===== src/rtl/cnn_pkg.sv =====
`default_nettype none
// ============================================================================
//  Module      : cnn_pkg
//  Description : Shared definitions for the CNN streaming blocks: a width
//                helper that never returns less than one bit, and the state
//                type of the channel serializer's read FSM.
//  Ports       : none (package)
//  Revision    : 1.0 - initial release
// ============================================================================
package cnn_pkg;

    // $clog2 clamped to at least 1 so that degenerate sizes still give a
    // legal vector width.
    function automatic int clog2_min1(input int value);
        int r;
        r = $clog2(value);
        return (r < 1) ? 1 : r;
    endfunction

    typedef enum logic {
        IDLE = 1'b0,
        EMIT = 1'b1
    } ser_state_t;

endpackage
`default_nettype wire


===== src/rtl/vector_fifo.sv =====
`default_nettype none
// ============================================================================
//  Module      : vector_fifo
//  Description : Register FIFO of Depth entries, each one complete pixel
//                vector. Depth need not be a power of two; pointers wrap
//                explicitly. A push into a full FIFO is accepted only when a
//                pop happens in the same cycle.
//  Ports       : clk, res_n      - clock, async active-low reset
//                push_i, din_i   - write request and vector
//                pop_i           - drop the head entry (only when non-empty)
//                head_o, next_o  - oldest and second-oldest entries
//                count_o, full_o - occupancy and full flag
//  Revision    : 1.0 - initial release
// ============================================================================
module vector_fifo
    import cnn_pkg::*;
#(
    parameter int Depth = 4,
    parameter int Width = 64
) (
    input  logic                           clk,
    input  logic                           res_n,
    input  logic                           push_i,
    input  logic                           pop_i,
    input  logic [Width-1:0]               din_i,
    output logic [Width-1:0]               head_o,
    output logic [Width-1:0]               next_o,
    output logic [clog2_min1(Depth+1)-1:0] count_o,
    output logic                           full_o
);
    localparam int PW = clog2_min1(Depth);
    localparam int CW = clog2_min1(Depth + 1);
    localparam logic [PW-1:0] LAST_PTR = PW'(Depth - 1);
    localparam logic [CW-1:0] FULL_CNT = CW'(Depth);

    logic [Width-1:0] mem_q [Depth];
    logic [PW-1:0]    wr_ptr_q;
    logic [PW-1:0]    rd_ptr_q;
    logic [PW-1:0]    rd_next;
    logic [CW-1:0]    count_q;
    logic             wr_en;

    function automatic logic [PW-1:0] ptr_inc(input logic [PW-1:0] p);
        return (p == LAST_PTR) ? '0 : p + PW'(1);
    endfunction

    assign full_o  = (count_q == FULL_CNT);
    assign count_o = count_q;
    // When full, the slot being written is the head being popped this cycle.
    assign wr_en   = push_i && (!full_o || pop_i);
    assign rd_next = ptr_inc(rd_ptr_q);
    assign head_o  = mem_q[rd_ptr_q];
    assign next_o  = mem_q[rd_next];

    // Storage carries no reset: occupancy is defined by the pointers alone.
    always_ff @(posedge clk) begin
        if (wr_en) begin
            mem_q[wr_ptr_q] <= din_i;
        end
    end

    always_ff @(posedge clk or negedge res_n) begin
        if (!res_n) begin
            wr_ptr_q <= '0;
            rd_ptr_q <= '0;
            count_q  <= '0;
        end else begin
            if (wr_en) begin
                wr_ptr_q <= ptr_inc(wr_ptr_q);
            end
            if (pop_i) begin
                rd_ptr_q <= rd_next;
            end
            case ({wr_en, pop_i})
                2'b10:   count_q <= count_q + CW'(1);
                2'b01:   count_q <= count_q - CW'(1);
                default: count_q <= count_q;
            endcase
        end
    end

endmodule
`default_nettype wire


===== src/rtl/pool_channel_serializer.sv =====
`default_nettype none
// ============================================================================
//  Module      : pool_channel_serializer
//  Description : Gathers per-kernel pooled values arriving on shared PE lanes
//                into complete pixel vectors, buffers them in a vector FIFO
//                and replays each vector as a channel-ordered single-lane
//                ready/valid stream.
//  Ports       : clk, res_n             - clock, async active-low reset
//                in_valid, in_data      - per-channel strobes, lane data
//                out_ready, out_valid   - output handshake
//                out_data, out_channel  - channel value and index
//                out_last               - final channel of a vector
//                fifo_count             - stored complete vectors
//                overflow, collision    - sticky error flags
//  Revision    : 1.0 - initial release
// ============================================================================
module pool_channel_serializer
    import cnn_pkg::*;
#(
    parameter int NumberOfK          = 8,
    parameter int ProcessingElements = 2,
    parameter int BitSize            = 8,
    parameter int Depth              = 4
) (
    input  logic                                  clk,
    input  logic                                  res_n,
    input  logic [NumberOfK-1:0]                  in_valid,
    input  logic [ProcessingElements*BitSize-1:0] in_data,
    input  logic                                  out_ready,
    output logic                                  out_valid,
    output logic [BitSize-1:0]                    out_data,
    output logic [clog2_min1(NumberOfK)-1:0]      out_channel,
    output logic                                  out_last,
    output logic [clog2_min1(Depth+1)-1:0]        fifo_count,
    output logic                                  overflow,
    output logic                                  collision
);
    localparam int CHW  = clog2_min1(NumberOfK);
    localparam int CNTW = clog2_min1(Depth + 1);
    localparam int VW   = NumberOfK * BitSize;
    localparam logic [CHW-1:0]  LAST_CH = CHW'(NumberOfK - 1);
    localparam logic [CHW-1:0]  FIRST_CH = '0;
    localparam logic [CNTW-1:0] ONE_VEC = CNTW'(1);

    logic [VW-1:0]        asm_data_q, asm_data_d;
    logic [NumberOfK-1:0] asm_mask_q, asm_mask_d;
    logic                 complete;
    logic                 overflow_q, collision_q;

    logic                 fifo_full, fifo_pop;
    logic [VW-1:0]        head_vec, next_vec;
    logic [CNTW-1:0]      count;

    ser_state_t           state_q;
    logic                 out_valid_q;
    logic [BitSize-1:0]   out_data_q;
    logic [CHW-1:0]       out_channel_q;
    logic                 out_last_q;

    function automatic logic [BitSize-1:0] word_of(input logic [VW-1:0] v,
                                                   input logic [CHW-1:0] c);
        return v[int'(c)*BitSize +: BitSize];
    endfunction

    // Merge this cycle's strobes over the held partial vector. Strobes in the
    // completing cycle are part of the pushed vector, so the FIFO is fed from
    // the merged value rather than the register.
    always_comb begin
        asm_data_d = asm_data_q;
        for (int k = 0; k < NumberOfK; k++) begin
            if (in_valid[k]) begin
                asm_data_d[k*BitSize +: BitSize] =
                    in_data[(k % ProcessingElements)*BitSize +: BitSize];
            end
        end
        complete   = &(asm_mask_q | in_valid);
        asm_mask_d = complete ? '0 : (asm_mask_q | in_valid);
    end

    always_ff @(posedge clk or negedge res_n) begin
        if (!res_n) begin
            asm_data_q  <= '0;
            asm_mask_q  <= '0;
            overflow_q  <= 1'b0;
            collision_q <= 1'b0;
        end else begin
            asm_data_q <= asm_data_d;
            asm_mask_q <= asm_mask_d;
            if (|(in_valid & asm_mask_q)) begin
                collision_q <= 1'b1;
            end
            if (complete && fifo_full && !fifo_pop) begin
                overflow_q <= 1'b1;
            end
        end
    end

    assign fifo_pop = (state_q == EMIT) && out_valid_q && out_ready &&
                      (out_channel_q == LAST_CH);

    vector_fifo #(
        .Depth (Depth),
        .Width (VW)
    ) u_vector_fifo (
        .clk     (clk),
        .res_n   (res_n),
        .push_i  (complete),
        .pop_i   (fifo_pop),
        .din_i   (asm_data_d),
        .head_o  (head_vec),
        .next_o  (next_vec),
        .count_o (count),
        .full_o  (fifo_full)
    );

    // Read FSM. Output words are loaded one cycle ahead of acceptance; on the
    // final word the next vector (second FIFO entry) is preloaded so that
    // stored vectors stream without a bubble.
    always_ff @(posedge clk or negedge res_n) begin
        if (!res_n) begin
            state_q       <= IDLE;
            out_valid_q   <= 1'b0;
            out_data_q    <= '0;
            out_channel_q <= '0;
            out_last_q    <= 1'b0;
        end else begin
            case (state_q)
                IDLE: begin
                    if (count != '0) begin
                        state_q       <= EMIT;
                        out_valid_q   <= 1'b1;
                        out_channel_q <= FIRST_CH;
                        out_data_q    <= word_of(head_vec, FIRST_CH);
                        out_last_q    <= (LAST_CH == FIRST_CH);
                    end
                end
                EMIT: begin
                    if (out_ready) begin
                        if (out_channel_q == LAST_CH) begin
                            if (count > ONE_VEC) begin
                                out_channel_q <= FIRST_CH;
                                out_data_q    <= word_of(next_vec, FIRST_CH);
                                out_last_q    <= (LAST_CH == FIRST_CH);
                            end else begin
                                state_q       <= IDLE;
                                out_valid_q   <= 1'b0;
                                out_data_q    <= '0;
                                out_channel_q <= '0;
                                out_last_q    <= 1'b0;
                            end
                        end else begin
                            out_channel_q <= out_channel_q + CHW'(1);
                            out_data_q    <= word_of(head_vec, out_channel_q + CHW'(1));
                            out_last_q    <= ((out_channel_q + CHW'(1)) == LAST_CH);
                        end
                    end
                end
                default: state_q <= IDLE;
            endcase
        end
    end

    assign out_valid   = out_valid_q;
    assign out_data    = out_data_q;
    assign out_channel = out_channel_q;
    assign out_last    = out_last_q;
    assign fifo_count  = count;
    assign overflow    = overflow_q;
    assign collision   = collision_q;

endmodule
`default_nettype wire


===== config.mk =====
export PLATFORM = ihp-sg13g2
export DESIGN_NAME = pool_channel_serializer
export DESIGN_NICKNAME = d
export VERILOG_FILES = /design/src/rtl/cnn_pkg.sv /design/src/rtl/vector_fifo.sv /design/src/rtl/pool_channel_serializer.sv
export SDC_FILE = /design/constraint.sdc
export NUM_CORES = 1
export LEC_CHECK = 0
export BUFFER_PORTS_ARGS = -buffer_cell sg13g2_buf_2
export CORE_MARGIN = 25
export CORE_UTILIZATION = 45
export CTS_CLUSTER_SIZE = 5
export DETAILED_ROUTE_END_ITERATION = 7
export PLACE_DENSITY_LB_ADDON = 0.05
export SLEW_MARGIN = 25
export SYNTH_ARGS = -nofsm -noshare
export SYNTH_HDL_FRONTEND = slang
export SYNTH_SLANG_ARGS = --single-unit

===== constraint.sdc =====
create_clock -name clk -period 3.45 [get_ports clk]
set_clock_uncertainty 0.15 [all_clocks]
set_input_delay 0.345 -clock clk [delete_from_list [all_inputs] [get_ports clk]]
set_output_delay 0.345 -clock clk [all_outputs]
set_load 0.01 [all_outputs]

Word level (Yosys, flattened, before mapping)
Memory sizes are Yosys's and may differ from the RTL's.
Cells that the tools add are included.
- add/subtract/negate cells: 5
- multiply operators: 0
- divide/modulo/power cells: 0
- $lt $le $gt $ge: 1
- eq/ne operators: 11
- shifts and indexed selects: 1
- multiplexer cells: 37
- bitwise logic cells: 3
- reduce and logical (&&, ||, !) cells: 15
- operator list (kind ; number):
    8-bit 2-to-1 mux ; 13
    64-bit by 7-bit variable part select with 8-bit output ; 1
    8-bit case mux with 2 select lines ; 1
    1-bit 2-to-1 mux ; 13
    3-bit case mux with 2 select lines ; 2
    3-bit equality test, second input constant ; 3
    3-bit 2-to-1 mux ; 3
    8-bit bitwise AND ; 1
    8-bit bitwise OR ; 1
    8-bit AND reduction ; 1
    8-bit OR reduction ; 1
    3-bit by 1-bit adder with 3-bit output, second input constant ; 2
    2-bit equality test, second input constant ; 3
    1-bit logical AND ; 6
    2-bit != test, second input constant ; 3
    1-bit case mux with 2 select lines ; 3
    2-bit by 1-bit adder with 2-bit output, second input constant ; 2
    2-bit 2-to-1 mux ; 2
    4-bit AND reduction ; 1
    3-bit by 1-bit > comparator with 1-bit output, second input constant ; 1
    3-bit nonzero test ; 1
    3-bit by 1-bit subtractor with 3-bit output, second input constant ; 1
    2-bit by 1-bit equality test with 1-bit output, second input constant ; 1
    1-bit logical NOT ; 2
    5 further kinds ; 5
- flip-flop bits (word level): 95
- latch bits: 0
- memory bits (writable): 256
- ROM bits: 0
- input port bits: 27
- output and inout port bits: 18
- logic and storage cells: 86
- memories kept: 1
- memory list (name ; depth ; bits a word ; rd ports ; clocked after Yosys merged registers in ; write ports ; line ; source):
    u_vector_fifo.mem_q ; 4 ; 64 ; 2 ; 0 ; 1 ; vector_fifo.sv:36 ; logic [Width-1:0] mem_q [Depth];

Longest topological paths before layout
Gate-level depths: netlist of the first run.
- depth after elaboration: 7
- mapped depth: 9
- mapped depth without buffers: 5

Cells and area by module
Synthesis of the first run repeated with hierarchy kept, for this count alone.
- cell total of the unflattened synthesis: 1084
- area, all modules: 31203.3 sq um
- modules (own cells, without submodules) (module ; times used ; cells an instance ; area each (sq um) ; seq. area each (sq um)):
    vector_fifo ; 1 ; 737 ; 23601.6 ; 12884.1
    pool_channel_serializer ; 1 ; 347 ; 7601.7 ; 4311.0

Worst setup path before layout of the first run
OpenSTA, ideal clock, no wires.
- kind: input to register
- start: input in_valid[4]
- end: memory u_vector_fifo.mem_q[3][3]
- library setup time: 0.118 ns
- data arrival time: 1.413 ns
- required time: 3.182 ns
- slack: 1.769 ns
- stages: 8
- path buffers: 3
- path through: buf_16 nor2_2 nor4_2 nand2_2 or4_2 buf_16 buf_16 mux2_1
- word-level cells in the longest chain between the ends: 5
- ends and longest elaborated chain (what ; line ; source):
    start: declaration ; pool_channel_serializer.sv:27 ; input logic [NumberOfK-1:0] in_valid,
    8-bit bitwise OR ; pool_channel_serializer.sv:76 ; complete = &(asm_mask_q | in_valid);
    8-bit AND reduction ; pool_channel_serializer.sv:76 ;
    1-bit logical AND ; vector_fifo.sv:50 ; assign wr_en = push_i && (!full_o || pop_i);
    1-bit 2-to-1 mux ; vector_fifo.sv:57 ; if (wr_en) begin
    1-bit 2-to-1 mux (implied by the code) ; vector_fifo.sv:58 ; mem_q[wr_ptr_q] <= din_i;
    end: declaration ; vector_fifo.sv:36 ;
No other way between the ends.

Final worst setup path of the first run
- start: register out_channel_q[1], in the netlist out_channel[1]
- end: memory u_vector_fifo.mem_q[1][27]
- word-level cells in the longest chain between the ends: 6
- ends and longest elaborated chain (what ; line ; source):
    start: declaration ; pool_channel_serializer.sv:57 ; logic [CHW-1:0] out_channel_q;
    start signal: assignment ; pool_channel_serializer.sv:152 ; out_channel_q <= out_channel_q + CHW'(1);
    3-bit equality test ; pool_channel_serializer.sv:99 ; (out_channel_q == LAST_CH);
    1-bit logical AND ; pool_channel_serializer.sv:98 ; assign fifo_pop = (state_q == EMIT) && out_valid_q && out_ready &&
    1-bit logical OR ; vector_fifo.sv:50 ;
    1-bit logical AND ; vector_fifo.sv:50 ;
    1-bit 2-to-1 mux ; vector_fifo.sv:57 ;
    1-bit 2-to-1 mux (implied by the code) ; vector_fifo.sv:58 ;
No other way between the ends.

==> results.txt, run 1 <==
* Part of the total power dissipated in sequential elements: 0.465
- STA classifies the critical path endpoint as a flop.
* Area of the core: 64670 um2
- The finished layout holds 1463 standard cells, fillers aside.
- Setup violations remaining at the end of the flow were counted as 0.
* GR Util All Layers: 0.07788
* Number of synthesis warnings: 1
* Highest cell delay on the worst timing path: 0.35 ns
* IO buf count: 44
- The worst path in the final design needs a cycle of about 2.3 ns, including I/O delays and setup.
* Share of synthesized area occupied by flip-flops and latches: 0.5824
- Endpoint of the worst-slack reg-to-reg timing path: u_vector_fifo.mem_q[1][27]$_DFFE_PP_
* Cell count after synthesis: 1034
- Yosys top cell area share: 0.5824
- The initial antenna violation count was 0.
- Yosys attributes the largest share of cell area to dfrbpq_1, mux2_1, mux4_1, mux2_2, buf_16.
- Dividing total power by cell area gives a power density of ~510 nW/um2.
- Failing checks: fanout limit
- 0 antenna diodes ended up in the layout.
- The first detailed-routing pass took 4 iterations.
* Residual overflow from global routing: 0
* Element type at the critical path start: flop
- The critical path contains buffers and inverters numbering 2 combined.
- Proportion of total power due to net switching: 0.2149
- Clock root cell: buf_8
* Critical path's top delay family: simple AND/OR/NAND/NOR gates
- Post-CTS setup buffer count: 0
- Counting the fill cells in the layout gives 3201.
* Result of the run: finished, violations left
- Via count: 9156
- The later pin in the worst-skew pair is clocked with a latency of 0.40 ns.
- The die covers 93720 um2.
- Worst min path class: primary input to flop
* Average via count per standard cell: about 6.3
- Wire length of the first global-routing pass: 81.53 mm
* Post-DP HPWL: 40.91 mm
* Tightest hold margin: 0.04035 ns
- Fin crit share: 0.6664
- The internal power of the cells totals 14.26 mW.
- The setup check on the worst reg-to-reg path leaves a slack of 1.15 ns.
- The longest clock path from root to sink contains 3 buffers.
* Avg Cell Area, Syn: between 20 and 30 um2
- Start of the worst register-to-register path: out_channel[1]$_DFFE_PN0P_
- Of the cells placed in the final design, the portion with a size suffix greater than 1 is 0.1490.
* Synth Flop Type: dfrbpq_1
- Data on the critical path is required at its endpoint by roughly 3.6 ns.
* Max transition margin: 0.8075
- Nets: 1481
- Post-DR wirelength/cell: 37.60 um
- At the pin with the least slew margin, the transition time is 0.4826 ns.
- Data on the critical path arrives at its endpoint at roughly 2.4 ns.
* Setup repair after global routing missed its margin: no
- VDD sags by at most roughly 6.7 mV.
- Antenna Violating Nets Remaining: 0
* Die Y-Extent: 306.1 um
* Count of hold-fix buffers inserted at cts: 0
- In this run, placement finished with an instance count of 1364.
* Detailed-route wire length: 55.01 mm
* Clock-pin slew of the registers on the worst-case setup and hold paths: around 0.020 ns
* Relative contribution of combinational cells to total power: 0.226
* Site row count: 67
* Number of tap cells added at floorplan: 0
- The clock tree synthesis step divided the H-tree into 4 levels.
- Critical path, cell by cell: nand2_1, nor4_2, nor2_2, nor4_2, buf_1, buf_2, mux2_1
- Clock share of power: 0.309
* Number of max-fanout violations in the final report: 1
* Worst Setup Path Type: flop to flop
* Fmax: 435.0 MHz
- I/O pin cnt: 45
- Maximum number of pins on one net before global-route repair: 17
- Number of synthesized register bits: between 300 and 400
* Cts bufs inserted: 88
- The final hold violation count was 0.
- The path with the worst hold slack has its endpoint at asm_mask_q[2]$_DFF_PN0_.
* Standard cell with the maximum stage delay on the critical path: nor4_2
* Most area-hungry cell type in the Yosys netlist: dfrbpq_1
- DRC: 0
- The final max-slew violation count came to 0.
* Origin of the worst min-delay path: in_valid[2]
* Routability cong.: 0.4750
* Number of cells on the worst reg-to-reg path: 7
* Starting utilization of the core area: 0.4565
- Adding up every negative setup slack in the final design gives 0 ns.
* Via count of the first global-routing pass: 10356
- The number of gates resized after CTS was 0.
- The tool flagged a number of max-cap violations equal to 0.
- Synthesis instantiated 35 different standard cells from the library.
- Die width: 306.1 um
* DRT iter0 DRCs: between 300 and 400
- For this design the total switching power over the nets is 3.904 mW.
* Cell with the most instances on the worst path: nor4_2
- Largest fanout on the critical path: 8
- Cell count of the worst hold path: 3
- Sink Count: 351
- CTS tree: built
* Area growth syn-to-layout: 20.30%
- The analysis attributes to cell leakage a power of 2127 nW.
- In this run the cell area of the synthesized design comes to 29520 um2.
[power by group through the flow]
stage	registers, mW	clock network (mW)	logic (mW)
2_1_floorplan	8.26	0	3.28
3_3_place_gp	8.48	0	4.11
3_5_place_dp	8.50	0	4.12
4_1_cts	8.46	5.66	4.16
5_1_grt	8.59	5.83	4.44
6_report	8.44	5.62	4.10
[cells by family after synthesis]
kind of cell	after synthesis	share of synthesized area
xor+xnor	8	0.003933
simple gates	101	0.03417
flops	351	0.5824
compound gates	69	0.02493
buf+inv	83	0.05052
mux	421	0.3038
other cells	1	0.0002458
[tightest hold or removal path: stages]
cell	delay (ns)
buf_2	0.08
nor2_2	0.08
nor2_1	0.04
[stage by stage]
step                instance area, um2    util  worst slack (ns)  total power [mW]
detailed placement               31110  0.4811            0.9606             12.61
CTS                              35520  0.5492             1.144             18.28
floorplan                        31370       -             1.769             11.54
global placement                 31110  0.4811             1.011             12.59
finish                           35520  0.5492             1.151             18.16
global route                     35520  0.5492             1.000             18.86
[flip-flops by register name (all words and copies together) (netlist names), 2 cells and up]
name                    cells
asm_data_q                 64
asm_mask_q                  8
out_channel                 3
out_data                    8
u_vector_fifo.count_o       3
u_vector_fifo.mem_q       256
u_vector_fifo.rd_ptr_q      2
u_vector_fifo.wr_ptr_q      2
[cell usage after synthesis, types with 9 or more instances]
cell      count
a21o_1       10
a21oi_1      12
a22oi_1      20
buf_1        20
buf_16       13
buf_2        16
buf_8        23
dfrbpq_1    351
inv_1        10
mux2_1      308
mux2_2       51
mux4_1       62
nand2_1      16
nor2_1       20
nor2_2        9
o21ai_1      20
[routing by layer]
| layer | vias up | GRT usage | wire length [um] |
|---|---|---|---|
| Metal1 | 4788 | - | - |
| Metal2 | 4284 | 0.1783 | 28060 |
| Metal3 | 84 | 0.1348 | 26180 |
| Metal4 | 0 | 0.002552 | 779 |
| Metal5 | - | 0 | 0 |
[worst max-delay path by stage]
stage,start,endpoint,slack (ns),cells after the start
after floorplan,in_valid[4],u_vector_fifo.mem_q[3][3]$_DFFE_PP_,1.77,8
after global placement,in_valid[6],u_vector_fifo.mem_q[3][27]$_DFFE_PP_,1.01,8
after detailed placement,in_valid[6],u_vector_fifo.mem_q[1][59]$_DFFE_PP_,0.96,8
after CTS,out_channel[1]$_DFFE_PN0P_,u_vector_fifo.mem_q[1][59]$_DFFE_PP_,1.14,7
after global routing,out_channel[1]$_DFFE_PN0P_,u_vector_fifo.mem_q[1][60]$_DFFE_PP_,1.00,7
final,out_channel[1]$_DFFE_PN0P_,u_vector_fifo.mem_q[1][27]$_DFFE_PP_,1.15,7
[cell type report]
type                    instances  area [um2]  share of cell area
multi-input cells             599       10830              0.3049
tie cells                     256        1858             0.05231
clock buffers                  98        4402              0.1239
clock inverters                 1       5.443           0.0001532
repair buffers                148        1174             0.03305
inverters                      10       54.43            0.001532
flip-flops and latches        351       17200              0.4841
[cell usage in the layout, fill, tap and decap left out, types with 12 or more instances in the layout]
cell and count:
o21ai_1 20, a21oi_1 12, buf_16 96, nand2_1 16, nor2_1 20, mux4_1 62
tiehi 256, a22oi_1 20, buf_1 96, buf_2 51, mux2_2 51, dfrbpq_1 351
mux2_1 308
Note: power is estimated with default switching activity, not from simulation.
==> run 2, diff against run 1 <==
==> constraint.sdc (replaced) <==
create_clock -name clk -period 1.9 [get_ports clk]
set_clock_uncertainty 0.15 [all_clocks]
set_input_delay 0.19 -clock clk [delete_from_list [all_inputs] [get_ports clk]]
set_output_delay 0.19 -clock clk [all_outputs]
set_load 0.01 [all_outputs]
==> run 2 against run 1 <==
  * The flow still finishes with violations (fanout limit)
  * Die area stayed put
  * Worst hold slack improved by 0.014 ns
  * Sequential power is 81% higher
  * Critical path depth stayed put
  * Total power rose by 83%
  * First-iteration DRC count is 0.28% lower
  * Worst setup slack got worse by 1.0 ns
==> results.txt, run 2 (synthesis results as in run 1) <==
- The run finished, with violations left.
- The final reports fail on fanout limit.
- Global routing finished with a remaining overflow of 0.
- 45 I/O pins were placed.
* Register-to-register path setup slack: 0.15 ns
* Routability cong.: 0.4754
* Hold Vio Cnt, Final: 0
- Peak ir drop on the vdd network: 7.618 mV
- Leakage: approximately 2100 nW
- Nets: approximately 1500
* Average via count per standard cell: around 6.1
- The worst setup path is captured at a flop.
- Sum of negative setup slack: 0 ns
- Die width: 306.1 um
- After clock tree synthesis, the clock-pin slew on the worst setup and hold paths is ~0.020 ns.
- Worst Setup Path Type: flop to flop
- For this run, the total global-route usage over all layers was measured as 0.07856.
* Post-DP HPWL: slightly above 40 mm
- Area growth syn-to-layout: 23.69%
* Max transition margin: 0.8374
- Of the cells placed in the final design, the portion with a size suffix greater than 1 is 0.1782.
- Clk Latency, worst-skew pair: about 0.40 ns
* Clock root cell: buf_8
- STA puts the critical path data required time at 2.03 ns.
- Counting flops per register, the top entry is u_vector_fifo.mem_q.
- In this run the standard cell core region covers 64670 um2.
* Final Power: 33.27 mW
- Max reg flops: 256
- The number of clock buffers added by TritonCTS is 88.
- Dividing the final minimum period by the clock period gives 0.9231.
- Initial antenna violation count: 0
- The first global-routing pass estimated 82.45 mm of wire.
- After detailed routing, the number of remaining DRC violations is 0.
- Count of TritonRoute iterations in the first routing pass: 4
* IO buf count: 44
* Post-CTS setup buffer count: 0
* Count of hold-fix buffers inserted at cts: 25
- Sink Count: between 300 and 400
- Most common cell after layout, fill and taps aside: dfrbpq_1
- In this run the power density over the cells is 911.1 nW/um2.
- Quantity of gates resized following cts: 0
- Count of final max-slew check failures: 0
- Post-DR wirelength/cell: 36.69 um
* Starting utilization of the core area: 0.4565
- Antenna Violating Nets Remaining: 0
* Slew of the pin with the lowest slew margin: 0.4077 ns
- The via count of the first global-routing pass was 10425.
- The clock passes through at most 3 buffers.
- Die Y-Extent: between 300 and 400 um
* Setup repair after global routing missed its margin: no
- Largest registers: u_vector_fifo.mem_q: 256 flops, asm_data_q: 64 flops
* Detailed-route wire length: 55.80 mm
- The repair_antennas step left the layout with diodes totalling 0.
- The min-delay analysis places its worst path in the category primary input to asynchronous set/reset pin.
- Of all nets on the critical path, the largest fanout is 8.
- Maximum number of pins on one net before global-route repair: 17
* Site row count: between 60 and 70
* Element type at the critical path start: flop
* Number of max-fanout violations in the final report: 1
- Arrival time worst endpoint: 1.88 ns
- The routed layout has 9300 vias.
- The filler cells instantiated in the layout total 3185.
- Based on the critical path, the design can be clocked at up to about 570 MHz.
* Maximum capacitance violations: 0
- Post-layout min period: about 1.8 ns
- The detailed router finished its first iteration with 351 violations.
* DIE AREA: 93720 um2
- Number of cells on the worst reg-to-reg path: 7
* Number of tap cells added at floorplan: 0
- Setup violations remaining at the end of the flow were counted as 0.
- In the layout the commonest cells are dfrbpq_1, mux2_1, tiehi.
- CTS tree: built
* Level count of the clock H-tree: 4
-- run 2: cell count changes in the layout (fill, tap and decap cells not counted) --
cell	before	now
buf_8	2	14
buf_4	1	16
buf_2	51	77
buf_1	96	76
dlygate4sd3_1	0	25
-- run 2: critical path, stage by stage, from the launching register on --
cell      delay, ns
dfrbpq_1       0.19
nand2_1        0.16
nor4_2         0.21
nor2_2         0.15
nor4_2         0.20
buf_4          0.22
buf_4          0.16
mux2_1         0.17
-- run 2: final timing paths --
check / end / start
setup / recovery: u_vector_fifo.mem_q[2][54]$_DFFE_PP_ / out_channel[0]$_DFFE_PN0P_
hold / removal: asm_data_q[16]$_DFF_PN0_ / res_n
setup reg to reg: u_vector_fifo.mem_q[2][54]$_DFFE_PP_ / out_channel[0]$_DFFE_PN0P_
hold reg to reg: overflow$_DFFE_PN0P_ / overflow$_DFFE_PN0P_
max in group asynchronous: asm_data_q[21]$_DFF_PN0_ / res_n
min in group clk: overflow$_DFFE_PN0P_ / overflow$_DFFE_PN0P_
-- run 2: area by class of cell --
cell class	count	area, um2	share of cell area
repair buffers	206	2174	0.05952
flip-flops and latches	351	17200	0.4709
clock inverters	1	5.443	0.0001491
multi-input cells	599	10830	0.2966
clock buffers	98	4402	0.1205
inverters	10	54.43	0.001491
tie cells	256	1858	0.05088
-- run 2: per-layer routing --
metal   vias to the layer above  wire, um  global-route usage  part of all wire
Metal1                     4890         -                   -                 -
Metal2                     4313     28330              0.1790              0.51
Metal3                       88     26790              0.1382              0.48
Metal4                        9       574           0.0006837             0.010
Metal5                        -       111                   0            0.0020
-- run 2: where the power goes --
group	switching (mW)	internal [mW]	total, mW
logic	3.20	4.55	7.75
registers	1.11	14.2	15.3
clock network	2.81	7.39	10.2
total	7.11	26.2	33.3
-- run 2: per-stage QoR --
stage / utilization / setup slack, ns / hold slack, ns / std cells / cell area (um2)
2_1_floorplan: - / 0.3504 / 0.1370 / 1289 / 31370
3_3_place_gp: 0.4902 / 0.09136 / 0.1252 / 1397 / 31700
3_5_place_dp: 0.4902 / 0.09542 / 0.1295 / 1397 / 31700
4_1_cts: 0.5647 / 0.1132 / 0.01792 / 1521 / 36520
5_1_grt: 0.5647 / 0.008374 / 0.03743 / 1521 / 36520
6_report: 0.5647 / 0.1462 / 0.05474 / 1521 / 36520
==> run 3, diff against run 2 <==
--- a/config.mk
+++ b/config.mk
@@ -6,6 +6,7 @@
 export NUM_CORES = 1
 export LEC_CHECK = 0
 export BUFFER_PORTS_ARGS = -buffer_cell sg13g2_buf_2
+export CORE_ASPECT_RATIO = 1.75
 export CORE_MARGIN = 25
 export CORE_UTILIZATION = 45
 export CTS_CLUSTER_SIZE = 5
==> run 3 against run 2 <==
  * The flow still finishes with violations (fanout limit)
  * Critical path type is now primary input to flop
  * Routed wire length rose by 4.9%
  * Register-to-register slack got worse by 0.05 ns
  * Critical endpoint is now u_vector_fifo.mem_q[0][28]$_DFFE_PP_
  * Sequential power about the same
  * Core utilization decreased by 0.44 points
  * Worst setup slack got worse by 0.077 ns
  * Worst hold slack worse by 0.025 ns
  * Sequential cell count did not move
  * Final cell count is 0.13% lower
  * Combinational power hardly changed
  * Fmax is 4.2% lower
==> results.txt, run 3 (synthesis results as in run 1) <==
* Result of the run: finished, violations left
* Failing checks: fanout limit
- Clock share of power: 0.307
- Relative contribution of combinational cells to total power: 0.232
- The final hold violation count is 0.
- Number of tap cells added at floorplan: 0
* Pwr per Cell Area: roughly 920 nW/um2
- Area after detailed placement: 31680 um2
* Post-layout worst setup margin: between 0.06 and 0.07 ns
- Detailed routing placed a total of 1.417 mm of wire on Metal4.
- Nets: 1536
- Post-layout min period: around 1.8 ns
- Power spent charging and discharging nets: 7.175 mW
* Initial antenna violation count: 1
* Clock-pin slew of the registers on the worst-case setup and hold paths: ~0.02 ns
* Internal Power: between 20 and 30 mW
- Maximum number of pins on one net before global-route repair: 17
- After detailed routing, the number of vias per cell comes to just over 6.
- GR Util All Layers: 0.08266
- Routed Metal2 length: 33.36 mm
- Max reg flops: 256
- After detailed routing, the number of remaining DRC violations is 0.
- The tool flagged a number of max-cap violations equal to 0.
- Metal3 WL post-DR: 23.78 mm
- STA classifies the critical path startpoint as a primary input.
- The final max-slew violation count is 0.
- Global routing finished with a remaining overflow of 0.
* Post-layout instance count excluding filler cells: roughly 1500
- Leaving out fill and tap cells, the most frequent cell in the layout is dfrbpq_1.
* DIE AREA: 94730 um2
- After the first detailed-routing iteration, the DRC count stood at 512.
- Headroom to the max-slew limit came out at 0.8257.
* Detailed-route wire length: 58.55 mm
* Sink Count: 351
* Arrival time worst endpoint: 1.88 ns
* Sum of buffers and inverters on the critical path: 4
* I/O pin cnt: 45
- From bottom edge to top edge, the die measures ~390 um.
- Leakage: roughly 2100 nW
- For this run, the top clock speed supported by timing is 546.1 MHz.
- On the critical path, the stage with the largest delay is an instance of dlygate4sd3_1.
- Required time of the worst setup path: 1.95 ns
- Via count: approximately 9500
- The min-delay analysis places its worst path in the category primary input to flop.
- The floorplan step defined a core boundary enclosing 64920 um2.
- Counting along the longest clock path gives a buffer depth of 3.
- The first global-routing pass estimated about 85 mm of wire.
- The max-fanout violation count was 1.
* Cts bufs inserted: 88
- Count of TritonRoute iterations in the first routing pass: 5
- In the final layout, the share of cells above drive strength 1 is 0.1792.
* Commonest cells after routing, fill and taps aside: dfrbpq_1, mux2_1, tiehi
- Routability-driven placement finished with a final weighted congestion of 0.5032.
* Proportion of total power due to net switching: 0.2152
* Peak ir drop on the vdd network: 44.88 mV
- Timing analysis after detailed placement gives a worst setup slack of around 0.1 ns.
* Critical path, cell by cell: dlygate4sd3_1, buf_2, nand2_1, nor4_2, nor2_2, nor4_2, buf_2, buf_1, mux2_1
- CTS tree: built
- Critical path's top delay family: buffers and inverters
* Via count of the first global-routing pass: 10306
* Tightest hold margin: between 0.02 and 0.03 ns
- The area growth from synthesis to layout is 23.20%.
* Antenna Violating Nets Remaining: 0
* Highest cell delay on the worst timing path: 0.35 ns
* Largest fanout on the critical path: 6
* Slew of the pin with the lowest slew margin: 0.4371 ns
- Clk Latency, worst-skew pair: 0.32 ns
* Level count of the clock H-tree: 4
- Most flop-heavy register: u_vector_fifo.mem_q
* Setup-failing EPs final: 0
- Clock root cell: buf_16
- The initialized floorplan defines 89 standard-cell rows.
- Worst Setup Path Type: primary input to flop
- The worst setup path is captured at a flop.
- Die width: between 200 and 250 um
- IO buf count: 44
- For this configuration, the core starts out at a cell density of 0.4548.
* Design Area, Final: 36370 um2
- Post-DR wirelength/cell: between 30 and 40 um
- Fin crit share: 0.9637
- Of the total power, registers draw 0.460.
- The largest registers in the layout are u_vector_fifo.mem_q: 256 flops, asm_data_q: 64 flops.
* Number of placed instances with taps included: ~1400
- Post-DP HPWL: roughly 45 mm
==> run 3: routing by layer <==
| layer | GRT usage | up-vias | part of all wire |
|---|---|---|---|
| Metal2 | 0.2141 | 4432 | 0.57 |
| Metal4 | 0.003187 | 0 | 0.024 |
| Metal5 | 0 | - | 0 |
| Metal3 | 0.1217 | 145 | 0.41 |
| Metal1 | - | 4900 | - |
==> run 3: cell type report <==
cell class	count	area (um2)
diodes	1	5.443
clock buffers	98	4424
clock inverters	1	5.443
fillers	3272	28540
inverters	10	54.43
multi-input cells	599	10830
flip-flops and latches	351	17200
tie cells	256	1858
repair buffers	203	2001
==> run 3: per-stage QoR <==
stage	total power, mW	util	TNS (ns)
detailed placement	23.24	0.4880	0
CTS	33.58	0.5600	0
global placement	23.17	0.4880	0
finish	33.35	0.5603	0
global route	34.63	0.5603	-0.01434
floorplan	20.95	-	0
==> run 3: repair_timing <==
item / 4_1_cts / 5_1_grt
setup buffers: 0 / 1
resized for setup: 0 / 2
endpoints found under the hold margin: 33 / 0
hold buffers: 15 / 0
endpoints found under the setup margin: 0 / 11
==> run 3: worst register-to-register path: stages, from the launching register on <==
cell	delay (ns)
dfrbpq_1	0.25
nand2_1	0.12
nor4_2	0.22
nor2_2	0.17
nor4_2	0.18
buf_2	0.21
buf_1	0.19
mux2_1	0.19
==> run 3: power by group through the flow <==
stage	clock network [mW]	registers [mW]	logic [mW]
after floorplan	0	15.0	5.95
after global placement	0	15.4	7.77
after detailed placement	0	15.4	7.79
after CTS	10.3	15.4	7.87
after global routing	10.6	15.6	8.41
final	10.2	15.4	7.75
==> run 3: final timing paths <==
| check | from | slack, ns | to | cells past startpoint |
|---|---|---|---|---|
| setup / recovery | out_ready | 0.07 | u_vector_fifo.mem_q[0][28]$_DFFE_PP_ | 9 |
| hold / removal | in_valid[6] | 0.03 | asm_mask_q[6]$_DFF_PN0_ | 3 |
| setup reg to reg | out_channel[1]$_DFFE_PN0P_ | 0.10 | u_vector_fifo.mem_q[0][28]$_DFFE_PP_ | 7 |
| hold reg to reg | overflow$_DFFE_PN0P_ | 0.14 | overflow$_DFFE_PN0P_ | 1 |
| max in group asynchronous | res_n | 0.74 | out_data[6]$_DFFE_PN0P_ | 4 |
| min in group asynchronous | res_n | 0.36 | asm_data_q[50]$_DFF_PN0_ | 2 |
